File: config.mk
export PLATFORM = asap7
export DESIGN_NAME = loba_mul_pipe_flat
export DESIGN_NICKNAME = d
export VERILOG_FILES = /design/src/rtl/loba_mul_pipe_pkg.sv /design/src/rtl/loba_mul_pipe_if.sv /design/src/rtl/loba_mul_pipe_lod_split.sv /design/src/rtl/loba_mul_pipe.sv /design/src/flat_wrapper.sv
export SDC_FILE = /design/constraint.sdc
export NUM_CORES = 2
export LEC_CHECK = 0
export ABC_AREA = 1
export BUFFER_PORTS_ARGS = -buffer_cell BUFx4_ASAP7_75t_R
export CORE_AREA = 1 1 26.8 52.6
export CORNER = TC
export DETAILED_ROUTE_END_ITERATION = 8
export DIE_AREA = 0 0 27.8 53.6
export GPL_TIMING_DRIVEN = 0
export SYNTH_ARGS = -nofsm -noshare
export SYNTH_HDL_FRONTEND = slang
export SYNTH_SLANG_ARGS = --single-unit
File: constraint.sdc
# times in ps, capacitances in fF
create_clock -name clk -period 1200 [get_ports clk]
set_input_delay 240 -clock clk [delete_from_list [all_inputs] [get_ports clk]]
set_output_delay 240 -clock clk [all_outputs]
set_load 5 [all_outputs]
File: src/rtl/loba_mul_pipe_pkg.sv
// Shared constants and helpers for the LOBA multiplier pipeline.
// Build option LOBA_SIGNED_EN (two's-complement mode) is handled in loba_mul_pipe.
package loba_pkg;

  localparam logic [1:0] LOBA_MODE_L0    = 2'd0;
  localparam logic [1:0] LOBA_MODE_L1    = 2'd1;
  localparam logic [1:0] LOBA_MODE_EXACT = 2'd2;

  // Width of a per-operand shift field; the largest shift is N-K, always below N.
  function automatic int loba_shift_w(input int n);
    return (n > 1) ? $clog2(n) : 1;
  endfunction

endpackage

File: src/rtl/loba_mul_pipe_if.sv
// Valid/ready operand and product streams of loba_mul_pipe.
// master drives operands and consumes products; slave is the multiplier.
interface loba_mul_pipe_if #(
  parameter int N     = 16,
  parameter int TAG_W = 4
);
  logic             in_valid;
  logic             in_ready;
  logic [N-1:0]     in_a;
  logic [N-1:0]     in_b;
  logic [1:0]       in_mode;
  logic [TAG_W-1:0] in_tag;
  logic             out_valid;
  logic             out_ready;
  logic [2*N-1:0]   out_p;
  logic [TAG_W-1:0] out_tag;
  logic [1:0]       out_mode;

  modport master (
    output in_valid, in_a, in_b, in_mode, in_tag, out_ready,
    input  in_ready, out_valid, out_p, out_tag, out_mode
  );

  modport slave (
    input  in_valid, in_a, in_b, in_mode, in_tag, out_ready,
    output in_ready, out_valid, out_p, out_tag, out_mode
  );
endinterface

File: src/rtl/loba_mul_pipe_lod_split.sv
// Leading-one detector and segment extractor: X = Xh*2^k + Xl, Xh is K bits.
// Purely combinational; one instance per operand in the first stage.
module loba_lod_split
  import loba_pkg::*;
#(
  parameter int N = 16,
  parameter int K = 4,
  localparam int KW = loba_shift_w(N)
) (
  input  logic [N-1:0]  X,
  output logic [K-1:0]  Xh,
  output logic [N-1:0]  Xl,
  output logic [KW-1:0] k
);
  logic [KW-1:0] p_s;

  // Position of the highest set bit, 0 for a zero operand.
  always_comb begin
    p_s = '0;
    for (int i = 0; i < N; i++) begin
      if (X[i]) begin
        p_s = KW'(i);
      end else begin
        p_s = p_s;
      end
    end
  end

  // Shift so the leading one lands in the top bit of the K-bit segment.
  always_comb begin
    if (p_s >= KW'(K - 1)) begin
      k = p_s - KW'(K - 1);
    end else begin
      k = '0;
    end
  end

  assign Xh = K'(X >> k);
  assign Xl = X & ~({N{1'b1}} << k);

endmodule

File: src/rtl/loba_mul_pipe.sv
// Three-stage LOBA approximate multiplier with per-operation accuracy mode and tag.
// Define LOBA_SIGNED_EN for two's-complement operands and product.
module loba_mul_pipe
  import loba_pkg::*;
#(
  parameter int N     = 16,
  parameter int K     = 4,
  parameter int TAG_W = 4
) (
  input logic            clk,
  input logic            rst,
  loba_mul_pipe_if.slave bus
);
  localparam int KW = loba_shift_w(N);
  localparam int SW = KW + 1;
  localparam int PW = 2 * N;
  localparam int HW = 2 * K;
  localparam int XW = N + K;

  logic             adv1_s, adv2_s, adv3_s;
  logic [N-1:0]     a_mag_s, b_mag_s;
  logic [K-1:0]     ah_s, bh_s;
  logic [N-1:0]     al_s, bl_s;
  logic [KW-1:0]    ka_s, kb_s;

  logic             v1_r;
  logic [K-1:0]     ah1_r, bh1_r;
  logic [N-1:0]     al1_r, bl1_r;
  logic [KW-1:0]    ka1_r, kb1_r;
  logic [1:0]       mode1_r;
  logic [TAG_W-1:0] tag1_r;

  logic             v2_r;
  logic [HW-1:0]    hh2_r;
  logic [XW-1:0]    hl2_r, lh2_r;
  logic [PW-1:0]    ll2_r;
  logic [KW-1:0]    ka2_r, kb2_r;
  logic [1:0]       mode2_r;
  logic [TAG_W-1:0] tag2_r;

  logic             v3_r;
  logic [PW-1:0]    p3_r;
  logic [TAG_W-1:0] tag3_r;
  logic [1:0]       mode3_r;

  logic [SW-1:0]    shamt_s;
  logic [PW-1:0]    hh_sh_s, cross_s, sum_s, p_next_s;

  // A stage moves when it is empty or its successor moves; full stall from out_ready.
  assign adv3_s       = ~v3_r | bus.out_ready;
  assign adv2_s       = ~v2_r | adv3_s;
  assign adv1_s       = ~v1_r | adv2_s;
  assign bus.in_ready = adv1_s;

`ifdef LOBA_SIGNED_EN
  logic sign_s, sign1_r, sign2_r;

  // Magnitudes feed the split; the most negative value maps to unsigned 2^(N-1).
  always_comb begin
    if (bus.in_a[N-1]) begin
      a_mag_s = ~bus.in_a + N'(1);
    end else begin
      a_mag_s = bus.in_a;
    end
    if (bus.in_b[N-1]) begin
      b_mag_s = ~bus.in_b + N'(1);
    end else begin
      b_mag_s = bus.in_b;
    end
    sign_s = bus.in_a[N-1] ^ bus.in_b[N-1];
  end

  // Product sign travels with the operation through S1 and S2.
  always_ff @(posedge clk) begin
    if (rst) begin
      sign1_r <= 1'b0;
      sign2_r <= 1'b0;
    end else begin
      if (adv1_s) sign1_r <= sign_s;
      if (adv2_s) sign2_r <= sign1_r;
    end
  end
`else
  assign a_mag_s = bus.in_a;
  assign b_mag_s = bus.in_b;
`endif

  loba_lod_split #(.N(N), .K(K)) u_split_a (
    .X  (a_mag_s),
    .Xh (ah_s),
    .Xl (al_s),
    .k  (ka_s)
  );

  loba_lod_split #(.N(N), .K(K)) u_split_b (
    .X  (b_mag_s),
    .Xh (bh_s),
    .Xl (bl_s),
    .k  (kb_s)
  );

  // S1: register operand segments, shifts, mode and tag.
  always_ff @(posedge clk) begin
    if (rst) begin
      v1_r    <= 1'b0;
      ah1_r   <= '0;
      bh1_r   <= '0;
      al1_r   <= '0;
      bl1_r   <= '0;
      ka1_r   <= '0;
      kb1_r   <= '0;
      mode1_r <= LOBA_MODE_L0;
      tag1_r  <= '0;
    end else if (adv1_s) begin
      v1_r    <= bus.in_valid;
      ah1_r   <= ah_s;
      bh1_r   <= bh_s;
      al1_r   <= al_s;
      bl1_r   <= bl_s;
      ka1_r   <= ka_s;
      kb1_r   <= kb_s;
      mode1_r <= bus.in_mode;
      tag1_r  <= bus.in_tag;
    end
  end

  // S2: register the four partial products; all are formed regardless of mode.
  always_ff @(posedge clk) begin
    if (rst) begin
      v2_r    <= 1'b0;
      hh2_r   <= '0;
      hl2_r   <= '0;
      lh2_r   <= '0;
      ll2_r   <= '0;
      ka2_r   <= '0;
      kb2_r   <= '0;
      mode2_r <= LOBA_MODE_L0;
      tag2_r  <= '0;
    end else if (adv2_s) begin
      v2_r    <= v1_r;
      hh2_r   <= HW'(ah1_r) * HW'(bh1_r);
      hl2_r   <= XW'(ah1_r) * XW'(bl1_r);
      lh2_r   <= XW'(al1_r) * XW'(bh1_r);
      ll2_r   <= PW'(al1_r) * PW'(bl1_r);
      ka2_r   <= ka1_r;
      kb2_r   <= kb1_r;
      mode2_r <= mode1_r;
      tag2_r  <= tag1_r;
    end
  end

  // S3 datapath: align partial products and keep those the mode selects.
  always_comb begin
    shamt_s = SW'(ka2_r) + SW'(kb2_r);
    hh_sh_s = PW'(hh2_r) << shamt_s;
    cross_s = (PW'(hl2_r) << ka2_r) + (PW'(lh2_r) << kb2_r);
    case (mode2_r)
      LOBA_MODE_L0:    sum_s = hh_sh_s;
      LOBA_MODE_L1:    sum_s = hh_sh_s + cross_s;
      LOBA_MODE_EXACT: sum_s = hh_sh_s + cross_s + ll2_r;
      default:         sum_s = hh_sh_s + cross_s + ll2_r;
    endcase
  end

`ifdef LOBA_SIGNED_EN
  // Apply the carried sign; a zero product stays zero.
  always_comb begin
    if (sign2_r && (sum_s != '0)) begin
      p_next_s = ~sum_s + PW'(1);
    end else begin
      p_next_s = sum_s;
    end
  end
`else
  assign p_next_s = sum_s;
`endif

  // S3: output register, held while the consumer stalls.
  always_ff @(posedge clk) begin
    if (rst) begin
      v3_r    <= 1'b0;
      p3_r    <= '0;
      tag3_r  <= '0;
      mode3_r <= LOBA_MODE_L0;
    end else if (adv3_s) begin
      v3_r    <= v2_r;
      p3_r    <= p_next_s;
      tag3_r  <= tag2_r;
      mode3_r <= mode2_r;
    end
  end

  assign bus.out_valid = v3_r;
  assign bus.out_p     = p3_r;
  assign bus.out_tag   = tag3_r;
  assign bus.out_mode  = mode3_r;

endmodule

File: src/flat_wrapper.sv
// flat-port wrapper written by rule: the top's interface ports become plain ports
module loba_mul_pipe_flat import loba_pkg::*;
#(
  parameter int N     = 16,
  parameter int K     = 4,
  parameter int TAG_W = 4
)
  (clk, rst, bus_in_valid, bus_in_a, bus_in_b, bus_in_mode, bus_in_tag, bus_out_ready, bus_in_ready, bus_out_valid, bus_out_p, bus_out_tag, bus_out_mode);
  loba_mul_pipe_if #(.N(N), .TAG_W(TAG_W)) bus_i ();
  input logic clk;
  input logic rst;
  input wire logic [$bits(bus_i.in_valid)-1:0] bus_in_valid;
  input wire logic [$bits(bus_i.in_a)-1:0] bus_in_a;
  input wire logic [$bits(bus_i.in_b)-1:0] bus_in_b;
  input wire logic [$bits(bus_i.in_mode)-1:0] bus_in_mode;
  input wire logic [$bits(bus_i.in_tag)-1:0] bus_in_tag;
  input wire logic [$bits(bus_i.out_ready)-1:0] bus_out_ready;
  output wire logic [$bits(bus_i.in_ready)-1:0] bus_in_ready;
  output wire logic [$bits(bus_i.out_valid)-1:0] bus_out_valid;
  output wire logic [$bits(bus_i.out_p)-1:0] bus_out_p;
  output wire logic [$bits(bus_i.out_tag)-1:0] bus_out_tag;
  output wire logic [$bits(bus_i.out_mode)-1:0] bus_out_mode;
  assign bus_i.in_valid = bus_in_valid;
  assign bus_i.in_a = bus_in_a;
  assign bus_i.in_b = bus_in_b;
  assign bus_i.in_mode = bus_in_mode;
  assign bus_i.in_tag = bus_in_tag;
  assign bus_i.out_ready = bus_out_ready;
  assign bus_in_ready = bus_i.in_ready;
  assign bus_out_valid = bus_i.out_valid;
  assign bus_out_p = bus_i.out_p;
  assign bus_out_tag = bus_i.out_tag;
  assign bus_out_mode = bus_i.out_mode;
  loba_mul_pipe #(.N(N), .K(K), .TAG_W(TAG_W)) u_core (.clk(clk), .rst(rst), .bus(bus_i));
endmodule
== Word level (Yosys, flattened, before mapping) ==
Cells that the tools add are included.
W data, S select, Z words.

* Register bits: 189
* Input port bits: 42
* Output and inout bits: 40
* Word-level logic and storage cells: 86

* Add/subtract/negate cells: 6
* $mul: 4
* $lt $le $gt $ge: 2
* Equality and inequality tests: 1
* Shift-type cells: 7
* Muxes and demuxes: 33
* Bitwise logic cells: 10
* Reduce and logical (&&, ||, !) cells: 1

{| class="wikitable"
|+ Operator list
! cell !! count
|-
| $mux W4 || 30
|-
| $add A32 B32 Y32 || 3
|-
| $pmux W32 S2 || 1
|-
| $shl A20 B4 Y32 || 2
|-
| $and A16 B16 Y16 || 2
|-
| $mul A16 B16 Y32 || 1
|-
| $not A16 Y16 || 2
|-
| $shl A16 B4 Y16 const A || 2
|-
| $shl A8 B5 Y32 || 1
|-
| $shr A16 B4 Y4 || 2
|-
| $mul A16 B4 Y20 || 1
|-
| $mul A4 B16 Y20 || 1
|-
| $ge A4 B2 Y1 const B || 2
|-
| $mul A4 B4 Y8 || 1
|-
| $sub A4 B2 Y4 const B || 2
|-
| $add A4 B4 Y5 || 1
|-
| $not A1 Y1 || 3
|-
| $or A1 B1 Y1 || 3
|-
| $eq A2 B1 Y1 const B || 1
|-
| $logic_not A2 Y1 || 1
|-
| $mux W1 || 2
|}

== Logic depth before layout (Yosys ltp) ==
* Word-level depth: 20
* Depth in mapped cells: 33
* Depth with buffers taken out: 32

== Hierarchy ==
Synthesis repeated with hierarchy kept, for this count alone.

* Cell total of the unflattened synthesis: 4325
* Area, all modules: 465.000 µm²

{| class="wikitable"
|+ By module, submodules not included
! module !! times used !! cells an instance !! area each (µm²) !! seq. area each (µm²)
|-
| loba_mul_pipe || 1 || 3985 || 430.343 || 55.112
|-
| loba_lod_split (u_core.u_split_a) || 1 || 174 || 17.788 || 0.000
|-
| loba_lod_split (u_core.u_split_b) || 1 || 166 || 16.869 || 0.000
|}

== Worst setup path before layout ==
OpenSTA, ideal clock, no wires.

* Path kind: register -> register
* Start point: register u_core.ka2_r[1]
* End point: register u_core.p3_r[31], in the netlist u_core.bus.out_p[31]
* Setup time: 21.6 ps
* Arrival: 904.5 ps
* Data required time: 1178.4 ps
* Setup slack: 273.9 ps
* Cell stages (with the launch flop): 29
* Buffers on the path: 3
* Clock period less this slack: 926.1 ps
* Cells stage by stage: DFFHQNx1 > BUFx2 > BUFx2 > MAJx2 > MAJx2 > FAx1 > BUFx2 > NOR2x1 > AND3x1 > FAx1 > NOR2x2 > FAx1 > INVx1 > NAND2x1 > OAI21x1 > NAND3x1 > NAND2x1 > NOR2x1 > OAI21x1 > NAND2x2 > NOR2x2 > NAND3x1 > NOR2x1 > NOR2x1 > OAI21x1 > AND2x2 > OAI21x1 > NAND2x1 > AOI21x1

* Longest elaborated chain between the ends: 5
* Elaborated cells between the ends (all ways): 7
* Those cells by class: add/sub: 4; shift: 2; mux: 1

{| class="wikitable"
|+ RTL lines
! item !! line !! RTL
|-
| start, declared || loba_mul_pipe.sv:37 || <nowiki>logic [KW-1:0] ka2_r, kb2_r;</nowiki>
|-
| start signal, assigned || loba_mul_pipe.sv:145 || <nowiki>ka2_r <= ka1_r;</nowiki>
|-
| $shl A20 B4 Y32 / $add A4 B4 Y5 (equally long branches) || loba_mul_pipe.sv:156, loba_mul_pipe.sv:154 ||
|-
| $add A32 B32 Y32 / $shl A8 B5 Y32 (equally long branches) || loba_mul_pipe.sv:156, loba_mul_pipe.sv:155 ||
|-
| $add A32 B32 Y32 || loba_mul_pipe.sv:159, loba_mul_pipe.sv:160, loba_mul_pipe.sv:161 ||
|-
| $add A32 B32 Y32 || loba_mul_pipe.sv:160, loba_mul_pipe.sv:161 ||
|-
| $pmux W32 S2 (*) || loba_mul_pipe.sv:157 || <nowiki>case (mode2_r)</nowiki>
|-
| end signal, assigned || loba_mul_pipe.sv:187 || <nowiki>p3_r <= p_next_s;</nowiki>
|-
| end, declared || loba_mul_pipe.sv:42 || <nowiki>logic [PW-1:0] p3_r;</nowiki>
|}

Every way passes the cells marked *; elsewhere a longest branch is shown, timed or not.
A chain may end at the register's enable or synchronous reset.

== Worst setup path in the final report ==
* Start point: register u_core.kb2_r[1]
* End point: register u_core.p3_r[26], in the netlist u_core.bus.out_p[26]

* Longest elaborated chain between the ends: 5
* Elaborated cells between the ends (all ways): 7
* Those cells by class: add/sub: 4; shift: 2; mux: 1

{| class="wikitable"
|+ RTL lines
! item !! line !! RTL
|-
| start, declared || loba_mul_pipe.sv:37 ||
|-
| start signal, assigned || loba_mul_pipe.sv:146 || <nowiki>kb2_r <= kb1_r;</nowiki>
|-
| $shl A20 B4 Y32 / $add A4 B4 Y5 (equally long branches) || loba_mul_pipe.sv:156, loba_mul_pipe.sv:154 ||
|-
| $add A32 B32 Y32 / $shl A8 B5 Y32 (equally long branches) || loba_mul_pipe.sv:156, loba_mul_pipe.sv:155 ||
|-
| $add A32 B32 Y32 || loba_mul_pipe.sv:159, loba_mul_pipe.sv:160, loba_mul_pipe.sv:161 ||
|-
| $add A32 B32 Y32 || loba_mul_pipe.sv:160, loba_mul_pipe.sv:161 ||
|-
| $pmux W32 S2 (*) || loba_mul_pipe.sv:157 ||
|}

Marked as above.

==> results.toml <==
[synthesis]
synth_seq_cells = 177
ys_warn_count = 1
yosys.area.top_type = "DFFHQNx1"
synth_area_leaders = "DFFHQNx1, NOR2x1, FAx1, INVx1, NAND2x1"
synth_common_cells = "INVx1, NOR2x1, NAND2x1, AO21x1, AOI21x1"
avgSynthCellArea_um2 = 0.107
yosysMostFrequentCell = "INVx1"
yosys.area.top_type_share = 0.131
syn_area_um2 = 393
syn_inst = 3662
synth-main-ff-cell = "DFFHQNx1"
synth_cell_types = 41
async_reset_ff_frac = 0
yosysSeqAreaShare = 0.131

[route]
via_count = 29604
drtIter0Drc = 479
drcViolationCount = 0
wl_per_cell_um = 2.85
via_per_inst = 6.91
firstDrtPassIters = 4
routed_wl_um = 12200
final_antenna_net_count = 0

[clocking]
htree_levels = 4
clock_latency_ps = 81
clock-sinks = 177
cts_setup_buffers = 0
hold_buffers = 0
cts_resized = 0
cts_made_buffers = 17
cts-root-buf = "BUFx16f"
cts_tree = "built"
clockBufferDepth = 2
clkTransAtPathRegs_ps = 16

[global_route]
grt_pass1_wl_um = 17500
grt_pass1_vias = 28842
grt_max_degree = 18
track_usage = 0.0989
grt_overflow = 0

[worst_setup_path]
crit_path_start_kind = "flop"
r2r_cells = 28
reg2reg_slack_ps = 140
critPathMostFrequentCell = "OAI21x1"
critPathLaunch = "u_core.kb2_r[1]$_SDFFE_PP0P_"
r2r-start = "u_core.kb2_r[1]$_SDFFE_PP0P_"
reg2reg_to = "u_core.bus.out_p[26]$_SDFFE_PP0P_"
crit_type = "flop to flop"
arrival_ps = 1123
worstSetupEndpoint = "u_core.bus.out_p[26]$_SDFFE_PP0P_"
required_ps = 1263
setup.worst_path.end_class = "flop"
crit_path_top_delay_cell = "FAx1"
worst-path-max-fanout = 10
slowest_delay_ps = 122

[die]
placementRows = 190
core_area_um2 = 1320
dieArea_um2 = 1490
start_util = 0.298
die_w_um = 27.8
die_h_um = 53.6
io_pins = 82

[timing]
skew_ps = 16.9
tightest_slew_ps = 158
slew_violations = 0
rsz0062_at_grt = "no"
period_share = 0.883
min_period_ps = 1060
hold_viol = 0
finalSetupTns_ps = 0
max_freq_ghz = 0.943
relSlewSlack = 0.505
setup_viol = 0

[pwr]
power.density_nw_per_um2 = 2810
p_leak_nw = 364
fin_total_pwr_mw = 1.20
vdd_drop_max_uv = 1490

[place]
place_area_um2 = 417
port_buffers = 80
hpwlAfterDp_um = 11100
routabilityCongestion = 0.675
place_inst = 4250

[min_path]
holdCritPathClass = "flop to flop"

[cells_and_area]
postLayoutCellArea_um2 = 427
num_antenna_cells = 0
drive_gt1_frac = 0.242
instances_no_fill = 4282
syn_to_final_growth_pct = 8.60
fin_nets = 4037

[run_status]
status = "finished clean"

[run]
maxCapViolCount = 0
-- report_power, final --
group | total, mW | leakage, nW | internal (mW) | switching, mW
Clock | 0.255 | 15.4 | 0.166 | 0.0892
Combinational | 0.726 | 309 | 0.269 | 0.457
Sequential | 0.221 | 39.7 | 0.204 | 0.0170
-- layout make-up --
class / instances / area, um2
fillers: 6603 / 894
repair buffers: 80 / 8.16
clock buffers: 21 / 8.47
flip-flops and latches: 177 / 51.6
multi-input cells: 2680 / 302
tie cells: 34 / 1.49
plain buffers: 158 / 11.6
well taps: 476 / 13.9
inverters: 645 / 28.5
clock inverters: 11 / 1.90
-- state kept, by name, summed over array words and instances, names as in the netlist --
signal,flops
u_core.bus.out_p,32
u_core.v2_r,1
u_core.v1_r,1
u_core.tag2_r,4
u_core.bl1_r,12
u_core.hl2_r,19
u_core.ah1_r,4
u_core.ka2_r,4
u_core.ka1_r,4
u_core.bh1_r,4
u_core.bus.out_mode,2
u_core.mode1_r,2
u_core.tag1_r,4
u_core.kb1_r,4
u_core.mode2_r,2
u_core.al1_r,12
u_core.bus.out_valid,1
u_core.lh2_r,19
u_core.bus.out_tag,4
u_core.kb2_r,4
u_core.ll2_r,30
u_core.hh2_r,8
-- stage by stage --
stage	hold slack, ps	setup WS, ps	util
global route	57.9	99.7	0.323
finish	57.4	140	0.323
CTS	55.3	141	0.323
detailed placement	56.7	143	0.315
floorplan	51.6	274	-
global placement	56.6	148	0.315
-- cell usage in the layout (no fill, tap or decap), types with 21 or more instances in the layout --
cell type and n:
INVx1 630, NOR2x1 554, NAND2x1 314, AO21x1 277
AOI21x1 235, AND2x2 231, FAx1 202, OAI21x1 191
DFFHQNx1 177, BUFx2 155, XOR2x2 155, OA21x2 126
BUFx4 81, AO32x1 53, AND3x1 47, XNOR2x2 44
AO22x1 35, NAND3x1 29, NOR3x1 24, TIEHIx1 21
-- cell families after synthesis --
group	Yosys count	synth area share
fa+ha+maj	209	0.107
buf+inv	803	0.102
simple gates	1277	0.300
other cells	2	0.000222
flops	177	0.131
compound gates	994	0.278
xor+xnor	200	0.0816
-- per-layer routing --
metal	up-vias	wire, um	global-route usage
M1	11397	-	-
M2	16679	3060	0.141
M3	1151	7370	0.251
M4	340	449	0.00978
M5	19	1220	0.0635
M6	18	9	0.000756
M7	-	109	0.00723
-- worst min-delay path by stage --
| stage | cells after the start | startpoint | endpoint |
|---|---|---|---|
| 2_1_floorplan | 1 | u_core.ll2_r[4]$_SDFFE_PP0P_ | u_core.ll2_r[4]$_SDFFE_PP0P_ |
| 3_3_place_gp | 1 | u_core.hl2_r[13]$_SDFFE_PP0P_ | u_core.hl2_r[13]$_SDFFE_PP0P_ |
| 3_5_place_dp | 1 | u_core.ll2_r[4]$_SDFFE_PP0P_ | u_core.ll2_r[4]$_SDFFE_PP0P_ |
| 4_1_cts | 2 | u_core.tag1_r[3]$_SDFFE_PP0P_ | u_core.tag2_r[3]$_SDFFE_PP0P_ |
| 5_1_grt | 1 | u_core.ll2_r[4]$_SDFFE_PP0P_ | u_core.ll2_r[4]$_SDFFE_PP0P_ |
| 6_report | 1 | u_core.ll2_r[4]$_SDFFE_PP0P_ | u_core.ll2_r[4]$_SDFFE_PP0P_ |
-- worst max-delay path: cells and delay by family (launching register included) --
kind            cells  cell delay (ps)
fa+ha+maj           5              305
simple gates       11              294
buf+inv             6              216
compound gates      6              159
flops               1               63
(Power assumes the default switching activity.)
